==> config.mk <==
export PLATFORM = asap7
export DESIGN_NAME = trans_drain_arbiter_flat
export DESIGN_NICKNAME = d
export VERILOG_FILES = /design/src/rtl/trans_pkg.sv /design/src/rtl/trans_drain_arbiter_if.sv /design/src/rtl/out_buf2.sv /design/src/rtl/trans_drain_arbiter.sv /design/src/flat_wrapper.sv
export SDC_FILE = /design/constraint.sdc
export NUM_CORES = 1
export LEC_CHECK = 0
export CAP_MARGIN = 10
export CORE_MARGIN = 1
export CORE_UTILIZATION = 55
export CORNER = TC
export CTS_CLUSTER_DIAMETER = 40
export CTS_CLUSTER_SIZE = 40
export DETAILED_ROUTE_END_ITERATION = 16
export DONT_BUFFER_PORTS = 1
export GPL_TIMING_DRIVEN = 0
export PLACE_DENSITY = 0.73
export SYNTH_ARGS = -nofsm -noshare
export SYNTH_HDL_FRONTEND = slang
export SYNTH_SLANG_ARGS = --single-unit
==> constraint.sdc <==
# times in ps, capacitances in fF
create_clock -name clk -period 370 [get_ports clk]
set_input_delay 18.5 -clock clk [delete_from_list [all_inputs] [get_ports clk]]
set_output_delay 18.5 -clock clk [all_outputs]
set_load 2 [all_outputs]
==> src/rtl/trans_pkg.sv <==
// Shared definitions for the transaction layer: word/counter widths, the
// status FSM encoding and the source-tagged word carried by the output buffer.
package trans_pkg;

  localparam int unsigned DW       = 6;  // data word width
  localparam int unsigned DEST_BIT = 4;  // word bit naming its destination FIFO
  localparam int unsigned CW       = 8;  // per-FIFO drain counter width

  typedef enum logic [1:0] {
    ST_RESET  = 2'd0,
    ST_INIT   = 2'd1,
    ST_IDLE   = 2'd2,
    ST_ACTIVE = 2'd3
  } state_e;

  typedef struct packed {
    logic          src;
    logic [DW-1:0] data;
  } tagged_word_t;

endpackage

==> src/rtl/trans_drain_arbiter_if.sv <==
// Bus bundle of the drain arbiter: FIFO read side (empty/pop/data per FIFO),
// merged valid/ready output stream, drain counters and status flags.
//   master : environment side (FIFOs + downstream sink)
//   slave  : arbiter side
interface trans_drain_arbiter_if;
  import trans_pkg::*;

  logic          empty_d0;
  logic          empty_d1;
  logic [DW-1:0] data_d0;
  logic [DW-1:0] data_d1;
  logic          pop_d0;
  logic          pop_d1;
  logic [DW-1:0] data_out;
  logic          valid_out;
  logic          ready_out;
  logic          src_out;
  logic [CW-1:0] cnt_d0;
  logic [CW-1:0] cnt_d1;
  logic          active_out;
  logic          idle_out;
  logic          error_out;

  modport master (
    output empty_d0, empty_d1, data_d0, data_d1, ready_out,
    input  pop_d0, pop_d1, data_out, valid_out, src_out,
    input  cnt_d0, cnt_d1, active_out, idle_out, error_out
  );

  modport slave (
    input  empty_d0, empty_d1, data_d0, data_d1, ready_out,
    output pop_d0, pop_d1, data_out, valid_out, src_out,
    output cnt_d0, cnt_d1, active_out, idle_out, error_out
  );

endinterface

==> src/rtl/out_buf2.sv <==
// Two-entry output FIFO with write-through: a word written while the FIFO is
// empty appears at the head in the same cycle, and leaves without being
// stored if it is also read that cycle.
//   clk, reset : clock, synchronous active-high reset
//   flush      : drops all stored entries
//   wr_en/wr_word : enqueue (caller guarantees space)
//   rd_en      : dequeue handshake (valid & ready)
//   valid_c/head_c : combinational head of the FIFO
//   count      : number of stored entries (registered)
module out_buf2
  import trans_pkg::*;
(
  input  logic         clk,
  input  logic         reset,
  input  logic         flush,
  input  logic         wr_en,
  input  tagged_word_t wr_word,
  input  logic         rd_en,
  output logic         valid_c,
  output tagged_word_t head_c,
  output logic [1:0]   count
);

  logic [1:0]   cnt_q, cnt_d;
  logic         rd_ptr_q, rd_ptr_d;
  tagged_word_t mem_q [2];
  tagged_word_t mem_d [2];

  logic empty_c;
  logic store_c;
  logic deq_c;
  logic wr_ptr_c;

  // Head selection with bypass of the incoming word when nothing is stored.
  always_comb begin
    empty_c  = (cnt_q == 2'd0);
    valid_c  = !empty_c || wr_en;
    head_c   = '0;
    if (!empty_c)  head_c = mem_q[rd_ptr_q];
    else if (wr_en) head_c = wr_word;
    deq_c    = rd_en && !empty_c;
    store_c  = wr_en && !(empty_c && rd_en);
    wr_ptr_c = rd_ptr_q ^ (cnt_q == 2'd1);
  end

  // Next storage state.
  always_comb begin
    for (int i = 0; i < 2; i++) mem_d[i] = mem_q[i];
    if (store_c) mem_d[wr_ptr_c] = wr_word;
    cnt_d    = cnt_q + 2'(store_c) - 2'(deq_c);
    rd_ptr_d = rd_ptr_q ^ deq_c;
    if (flush) begin
      cnt_d    = 2'd0;
      rd_ptr_d = 1'b0;
    end
  end

  always_ff @(posedge clk) begin
    if (reset) begin
      cnt_q    <= 2'd0;
      rd_ptr_q <= 1'b0;
      for (int i = 0; i < 2; i++) mem_q[i] <= '0;
    end else begin
      cnt_q    <= cnt_d;
      rd_ptr_q <= rd_ptr_d;
      for (int i = 0; i < 2; i++) mem_q[i] <= mem_d[i];
    end
  end

  assign count = cnt_q;

endmodule

==> src/rtl/trans_drain_arbiter.sv <==
// Drains destination FIFOs D0/D1 round-robin into one valid/ready stream.
// Each popped word arrives the following cycle, is checked against its
// source FIFO via its destination bit, counted, and pushed into a 2-entry
// output buffer. Pops are credit-limited so no word is ever dropped.
//   clk   : clock
//   reset : synchronous active-high reset
//   init  : one-cycle pulse, flushes the block and (re)starts service
//   bus   : FIFO read side, merged output stream, counters, status flags
module trans_drain_arbiter (
  input  logic                  clk,
  input  logic                  reset,
  input  logic                  init,
  trans_drain_arbiter_if.slave  bus
);
  import trans_pkg::*;

  state_e        state_q, state_d;
  logic          pref_q, pref_d;          // FIFO to grant when both are non-empty
  logic          infl_q, infl_d;          // a popped word arrives this cycle
  logic          infl_src_q, infl_src_d;
  logic [CW-1:0] cnt0_q, cnt0_d;
  logic [CW-1:0] cnt1_q, cnt1_d;
  logic          err_q, err_d;

  logic          avail0_c, avail1_c;
  logic          serving_c, can_pop_c, hs_c;
  logic          pop0_c, pop1_c;
  logic          mismatch_c, idle_cond_c;
  logic [2:0]    occ_c, lim_c;
  tagged_word_t  cap_word_c;
  tagged_word_t  head_c;
  logic          buf_valid_c;
  logic [1:0]    buf_cnt;

  out_buf2 u_buf (
    .clk     (clk),
    .reset   (reset),
    .flush   (init),
    .wr_en   (infl_q),
    .wr_word (cap_word_c),
    .rd_en   (hs_c),
    .valid_c (buf_valid_c),
    .head_c  (head_c),
    .count   (buf_cnt)
  );

  // Capture path, credit and grant decode.
  always_comb begin
    avail0_c         = !bus.empty_d0;
    avail1_c         = !bus.empty_d1;
    cap_word_c.src   = infl_src_q;
    cap_word_c.data  = infl_src_q ? bus.data_d1 : bus.data_d0;
    mismatch_c       = infl_q && (cap_word_c.data[DEST_BIT] != infl_src_q);
    hs_c             = buf_valid_c && bus.ready_out;
    // Free space counting the word in flight and this cycle's dequeue.
    occ_c            = 3'(buf_cnt) + 3'(infl_q);
    lim_c            = 3'd2 + 3'(hs_c);
    can_pop_c        = (occ_c < lim_c);
    serving_c        = (state_q == ST_IDLE || state_q == ST_ACTIVE) && !init && !reset;
    pop0_c           = serving_c && can_pop_c && avail0_c && (!avail1_c || !pref_q);
    pop1_c           = serving_c && can_pop_c && avail1_c && (!avail0_c ||  pref_q);
    idle_cond_c      = !avail0_c && !avail1_c && !infl_q && (buf_cnt == 2'd0);
  end

  // FSM state register.
  always_ff @(posedge clk) begin
    if (reset) state_q <= ST_RESET;
    else       state_q <= state_d;
  end

  // FSM next state.
  always_comb begin
    state_d = state_q;
    unique case (state_q)
      ST_RESET:  if (init) state_d = ST_INIT;
      ST_INIT:   state_d = ST_IDLE;
      ST_IDLE:   if (init) state_d = ST_INIT;
                 else if (avail0_c || avail1_c) state_d = ST_ACTIVE;
      ST_ACTIVE: if (init) state_d = ST_INIT;
                 else if (idle_cond_c) state_d = ST_IDLE;
      default:   state_d = ST_RESET;
    endcase
  end

  // FSM / datapath outputs.
  always_comb begin
    bus.pop_d0     = pop0_c;
    bus.pop_d1     = pop1_c;
    bus.valid_out  = buf_valid_c;
    bus.data_out   = head_c.data;
    bus.src_out    = head_c.src;
    bus.cnt_d0     = cnt0_q;
    bus.cnt_d1     = cnt1_q;
    bus.idle_out   = (state_q == ST_IDLE);
    bus.active_out = (state_q == ST_ACTIVE);
    // A bad word flags in the cycle it arrives, then stays latched.
    bus.error_out  = err_q || mismatch_c;
  end

  // Next value of pointer, in-flight tracking, counters and error latch.
  always_comb begin
    pref_d     = pref_q;
    infl_d     = pop0_c || pop1_c;
    infl_src_d = pop1_c;
    cnt0_d     = cnt0_q;
    cnt1_d     = cnt1_q;
    err_d      = err_q;
    if (pop0_c) pref_d = 1'b1;
    if (pop1_c) pref_d = 1'b0;
    if (infl_q && !infl_src_q) cnt0_d = cnt0_q + CW'(1);
    if (infl_q &&  infl_src_q) cnt1_d = cnt1_q + CW'(1);
    if (mismatch_c) err_d = 1'b1;
    // Flush discards the arriving word and restarts with D0 preferred.
    if (init) begin
      pref_d     = 1'b0;
      infl_d     = 1'b0;
      infl_src_d = 1'b0;
      cnt0_d     = '0;
      cnt1_d     = '0;
      err_d      = 1'b0;
    end
  end

  always_ff @(posedge clk) begin
    if (reset) begin
      pref_q     <= 1'b0;
      infl_q     <= 1'b0;
      infl_src_q <= 1'b0;
      cnt0_q     <= '0;
      cnt1_q     <= '0;
      err_q      <= 1'b0;
    end else begin
      pref_q     <= pref_d;
      infl_q     <= infl_d;
      infl_src_q <= infl_src_d;
      cnt0_q     <= cnt0_d;
      cnt1_q     <= cnt1_d;
      err_q      <= err_d;
    end
  end

endmodule

==> src/flat_wrapper.sv <==
// flat-port wrapper written by rule: the top's interface ports become plain ports
module trans_drain_arbiter_flat import trans_pkg::*;
  (clk, reset, init, bus_empty_d0, bus_empty_d1, bus_data_d0, bus_data_d1, bus_ready_out, bus_pop_d0, bus_pop_d1, bus_data_out, bus_valid_out, bus_src_out, bus_cnt_d0, bus_cnt_d1, bus_active_out, bus_idle_out, bus_error_out);
  trans_drain_arbiter_if bus_i ();
  input  logic clk;
  input  logic reset;
  input  logic init;
  input wire logic [$bits(bus_i.empty_d0)-1:0] bus_empty_d0;
  input wire logic [$bits(bus_i.empty_d1)-1:0] bus_empty_d1;
  input wire logic [$bits(bus_i.data_d0)-1:0] bus_data_d0;
  input wire logic [$bits(bus_i.data_d1)-1:0] bus_data_d1;
  input wire logic [$bits(bus_i.ready_out)-1:0] bus_ready_out;
  output wire logic [$bits(bus_i.pop_d0)-1:0] bus_pop_d0;
  output wire logic [$bits(bus_i.pop_d1)-1:0] bus_pop_d1;
  output wire logic [$bits(bus_i.data_out)-1:0] bus_data_out;
  output wire logic [$bits(bus_i.valid_out)-1:0] bus_valid_out;
  output wire logic [$bits(bus_i.src_out)-1:0] bus_src_out;
  output wire logic [$bits(bus_i.cnt_d0)-1:0] bus_cnt_d0;
  output wire logic [$bits(bus_i.cnt_d1)-1:0] bus_cnt_d1;
  output wire logic [$bits(bus_i.active_out)-1:0] bus_active_out;
  output wire logic [$bits(bus_i.idle_out)-1:0] bus_idle_out;
  output wire logic [$bits(bus_i.error_out)-1:0] bus_error_out;
  assign bus_i.empty_d0 = bus_empty_d0;
  assign bus_i.empty_d1 = bus_empty_d1;
  assign bus_i.data_d0 = bus_data_d0;
  assign bus_i.data_d1 = bus_data_d1;
  assign bus_i.ready_out = bus_ready_out;
  assign bus_pop_d0 = bus_i.pop_d0;
  assign bus_pop_d1 = bus_i.pop_d1;
  assign bus_data_out = bus_i.data_out;
  assign bus_valid_out = bus_i.valid_out;
  assign bus_src_out = bus_i.src_out;
  assign bus_cnt_d0 = bus_i.cnt_d0;
  assign bus_cnt_d1 = bus_i.cnt_d1;
  assign bus_active_out = bus_i.active_out;
  assign bus_idle_out = bus_i.idle_out;
  assign bus_error_out = bus_i.error_out;
  trans_drain_arbiter u_core (.clk(clk), .reset(reset), .init(init), .bus(bus_i));
endmodule
---- After elaboration in Yosys (flattened, before gate mapping) ----
Memory sizes are Yosys's and may differ from the RTL's. A register that Yosys moved wholly into a read port is not among the register bits.
Index checks and enable logic that the tools add are counted.
cells by class
  $lt $le $gt $ge ......................... 3
  multiplexer cells ....................... 19
  add/subtract/negate cells ............... 6
  eq/ne operators ......................... 8
  reductions and logical operators ........ 39
  bitwise logic cells ..................... 5
operators by type and width
  operator               number
  $mux W7                5
  $logic_and A1 B1 Y1    18
  $add A8 B1 Y8 const B  2
  $bwmux W14             1
  $mux W14               1
  $mux W2                5
  $logic_not A1 Y1       9
  $pmux W2 S4            1
  $demux W7 S1           1
  $logic_or A1 B1 Y1     7
  $mux W6                1
  $ne A3 B2 Y1 const B   2
  $eq A2 B1 Y1 const B   2
  $eq A2 B2 Y1 const B   2
  $logic_not A2 Y1       2
  $mux W1                4
  $add A2 B1 Y3          1
  $add A2 B1 Y3 const A  1
  $lt A3 B3 Y1           1
  $reduce_and A3 Y1      1
  $reduce_or A3 Y1       1
  $add A2 B1 Y2          1
  $ge A2 B2 Y1 const B   1
  $lt A2 B1 Y1 const B   1
  7 further kinds        9
storage, ports and cells
  RAM bits ................................ 14
  output and inout port bits .............. 29
  memories kept ........................... 1
  input bits .............................. 18
  logic and storage cells ................. 90
  register bits ........................... 25
memory list
  memory              depth  bits a word  rd ports  clocked after memory_dff  write ports  line            RTL
  u_core.u_buf.mem_q  2      7            3         1                         2            out_buf2.sv:26  tagged_word_t mem_q [2];

---- Logic depth before layout (Yosys ltp) ----
  depth in word-level cells ............... 10
  depth in mapped cells ................... 7

---- By module ----
From an unflattened synthesis, not the netlist that was laid out.
second synthesis, totals
  cells, all modules ...................... 259
  area, all modules ....................... 32.295 µm²
modules (own cells, without submodules)
  module               instances  cells an instance  area each (µm²)  seq. area each (µm²)
  trans_drain_arbiter  1          137                16.709           6.415
  out_buf2             1          122                15.586           4.957

---- Worst setup path before layout ----
No wires, ideal clock.
  path kind ............................... reg-to-reg
  start ................................... reg u_core.cnt1_q[0], in the netlist u_core.bus.cnt_d1[0]
  end ..................................... reg u_core.cnt1_q[7], in the netlist u_core.bus.cnt_d1[7]
  data arrival time ....................... 242.1 ps
  cell stages (with the launch flop) ...... 6
  data required time ...................... 355.1 ps
  period minus slack after synthesis ...... 256.9 ps
  path slack .............................. 113.1 ps
  path buffers ............................ 0
  path through ............................ DFFHQNx1 OR4x1 OR3x2 OR4x1 XNOR2x1 AND2x4
between the ends
  word-level cells in the longest chain between the ends .. 1
RTL lines
  element                 line                        RTL
  from (decl)             trans_drain_arbiter.sv:22   logic [CW-1:0] cnt1_q, cnt1_d;
  from (signal assigned)  trans_drain_arbiter.sv:137  cnt1_q <= cnt1_d;
  $add A8 B1 Y8           trans_drain_arbiter.sv:111  if (infl_q && infl_src_q) cnt1_d = cnt1_q + CW'(1);
Every way passes these cells.
A chain may end at the register's enable or synchronous reset.

---- Final worst setup path ----
  start ................................... reg u_core.infl_q
  end ..................................... out bus_pop_d0
between the ends
  word-level cells in the longest chain between the ends .. 7
  elaborated cells between the ends (all ways) .. 8
RTL lines
  element                             line                        RTL
  from (decl)                         trans_drain_arbiter.sv:19   logic infl_q, infl_d;
  from (signal assigned)              trans_drain_arbiter.sv:134  infl_q <= infl_d;
  $logic_or A1 B1 Y1                  out_buf2.sv:37              valid_c = !empty_c || wr_en;
  $logic_and A1 B1 Y1                 trans_drain_arbiter.sv:54   hs_c = buf_valid_c && bus.ready_out;
  $add A2 B1 Y3                       trans_drain_arbiter.sv:57   lim_c = 3'd2 + 3'(hs_c);
  $lt A3 B3 Y1 *                      trans_drain_arbiter.sv:58   can_pop_c = (occ_c < lim_c);
  $logic_and A1 B1 Y1 * (3 in a row)  trans_drain_arbiter.sv:60   pop0_c = serving_c && can_pop_c && avail0_c && (!avail1_c || !pref_q);
  to (decl)                           flat_wrapper.sv:13          output wire logic [$bits(bus_i.pop_d0)-1:0] bus_pop_d0;
Mark *: on every way between the ends. The rest lies on a longest branch, timed or not.

==> flow_summary.ini <==
[status]
outcome = complete, no violations

[cts]
clock-sinks = 39
insertion_delay_ps = 54
cts-buffers-inserted = 5
cts.clk_slew.worst_paths_ps = 35
cts-resized-gates = 0
tritoncts = built
cts-root-buf = BUFx2
htreeDepth = 2
clock_path_buffers = 2

[sta]
fin_crit_ps = 291.6
fin_tns_setup_ps = 0
tightest_slew_ps = 67.52
slew_headroom_pct = 78.90
finalHoldViolCount = 0
fin_crit_sh_pct = 78.80
rsz0062_at_grt = false
fmax_mhz = 3430
finalMaxSlewViolations = 0
setup_viol = 0
finClkSkew_ps = 5.196
fin_ws_ps = 78.44

[logic_synthesis]
synth.area.top_cells = DFFHQNx1 39%, NAND2x1 7.9%, OA211x2 7.3%, INVx1 5.0%, AND2x2 4.9%
ys_seq_elements = 39
synthesis.nets = 252
seq_area_frac_synth_pct = 39.49
synth_flop_cell = DFFHQNx1
synth_most_common_cell = DFFHQNx1
synth.cell_area_um2 = 28.80
syn_inst = 234
yosys.area.top_type = DFFHQNx1
yosysWarningCount = 1
synth_common_cells = 39 x DFFHQNx1, 33 x INVx1, 26 x NAND2x1, 18 x OA211x2, 16 x AND2x2
syn_area_per_cell_um2 = 0.1231
yosysTopAreaCellShare_pct = 39.49
synthDistinctLibCells = 26
async_flop_share_pct = 0

[route]
first_pass_iters = 4
drc = 0
wl_um = 524
routedWlPerCell_um = 1.669
final_antenna_net_count = 0
wl_m4_um = 43
wl_m2_um = 194
drt_iter0_markers = 36
vias_per_cell = 6.634
wl_m3_um = 256
num_vias = 2083

[global_routing]
grt_pass1_vias = 1975
grt_use_total_pct = 7.758
grt_max_degree = 12
grt_pass1_wl_um = 851
overflow = 0

[critical_path]
crit_start = u_core.infl_q$_SDFF_PP0_
ff2ff_setup_slack_ps = 92
crit_type = register to primary output
crit_arrival_ps = 273
reg2reg_from = u_core.u_buf.rd_ptr_q$_SDFF_PP0_
critPathCaptureType = primary output
startpoint_type = register
path_max_fanout = 10
cp_data_required_time_ps = 352

[floorplan]
io_pins = 47
core_area_um2 = 50.42
die_x_um = 9.235
rows = 26
dieArea_um2 = 85.29
die_h_um = 9.235
start_util_pct = 57.11

[cells_and_area]
fin_nets = 280
n_fill_cell = 303
layout-drive-gt1-share_pct = 35.50
fin_area_um2 = 32.53
diodes = 0
regArea_um2 = 11.37
syn2layout_area_growth_pct = 12.96
final_cells = 314
multi_input_area_um2 = 15.02

[placed_design]
gp_congestion = 0.5338
port_buffers = 0
dp_slack_ps = 96.58
post_dp_cell_area_um2 = 30.31
dp_hpwl_um = 380.3
dp_cells = 286

[power]
power_leakage_nw = 30.69
vdd_drop_max_v = 0.001430
power.density_mw_per_mm2 = 6541
power_uw = 212.8

[min_path]
min-delay-start = bus_ready_out
hold_path_class = input port to register

[job]
max_cap_viol_count = 0
worst max-delay path, cell delays in order (launching register included):
cell	delay, ps
DFFHQNx1	72
BUFx2	43
AOI21x1	22
INVx1	12
AND3x1	34
OA211x2	35
power breakdown:
part | leakage, nW | internal (mW) | switching [mW]
combinational | 21.4 | 0.00870 | 0.00864
clock | 0.784 | 0.0300 | 0.0393
sequential | 8.54 | 0.125 | 0.00105
total | 30.7 | 0.164 | 0.0490
placed cells by master (no fill, tap or decap), drive strengths merged:
cell / n
BUF: 40
DFFHQN: 39
OR2: 2
AND3: 14
INV: 34
OR5: 1
AOI21: 3
AO21: 9
AO32: 7
NOR3: 1
OR3: 16
NAND2: 26
OA21: 9
OR4: 4
OA211: 18
NOR2: 7
AOI211: 1
AO221: 1
AND2: 17
OAI21: 7
XNOR2: 6
what timing repair did:
action | CTS | global route
setup endpoints to repair | 0 | 0
hold buffers | 17 | 4
setup buffers | 0 | 0
endpoints found under the hold margin | 16 | 4
stage by stage:
step           util, %  hold slack (ps)
2_1_floorplan        -            14.19
3_3_place_gp     60.12            14.83
3_5_place_dp     60.12            14.92
4_1_cts          63.94           0.1743
5_1_grt          64.52            1.896
6_report         64.52            6.677
layout make-up:
type                    count  share of cell area, %
inverters                  34                  4.617
well taps                  52                  4.662
multi-input cells         149                  46.17
clock buffers               7                  2.107
repair buffers             21                  4.706
plain buffers              12                  2.779
flip-flops and latches     39                  34.96
state kept, by name, summed over array words and instances (netlist names):
name / flops
u_core.bus.cnt_d0: 8
u_core.state_q: 2
u_core.bus.cnt_d1: 8
u_core.err_q: 1
u_core.infl_src_q: 1
u_core.u_buf.mem_q: 14
u_core.u_buf.count: 2
u_core.u_buf.rd_ptr_q: 1
u_core.pref_q: 1
u_core.infl_q: 1
layer usage:
metal	vias up	part of all wire, %	global-route usage [%]
M1	841	-	-
M2	1092	37	15.57
M3	114	49	15.57
M4	36	8.2	3.329
M5	0	5.5	3.328
M6	0	0	0
M7	-	0	0
path summary, 6_finish.rpt:
path,cells past startpoint,to
max reg2reg,6,u_core.u_buf.mem_q[1][5]$_SDFFE_PP0P_
min reg2reg,2,u_core.bus.cnt_d1[1]$_SDFFE_PP0P_
max,5,bus_pop_d0
min,4,u_core.u_buf.count[1]$_SDFF_PP0_
logic make-up (layout without fill, tap and decap cells):
logic type / count (synthesis) / count (layout) / synth area share, %
AO/OA/AOI/OAI: 55 / 55 / 21.22
XOR/XNOR: 6 / 6 / 3.392
buffers and inverters: 46 / 74 / 8.354
flip-flops: 39 / 39 / 39.49
AND/OR/NAND/NOR: 88 / 88 / 27.54
Power figures use the tool's default switching activity.
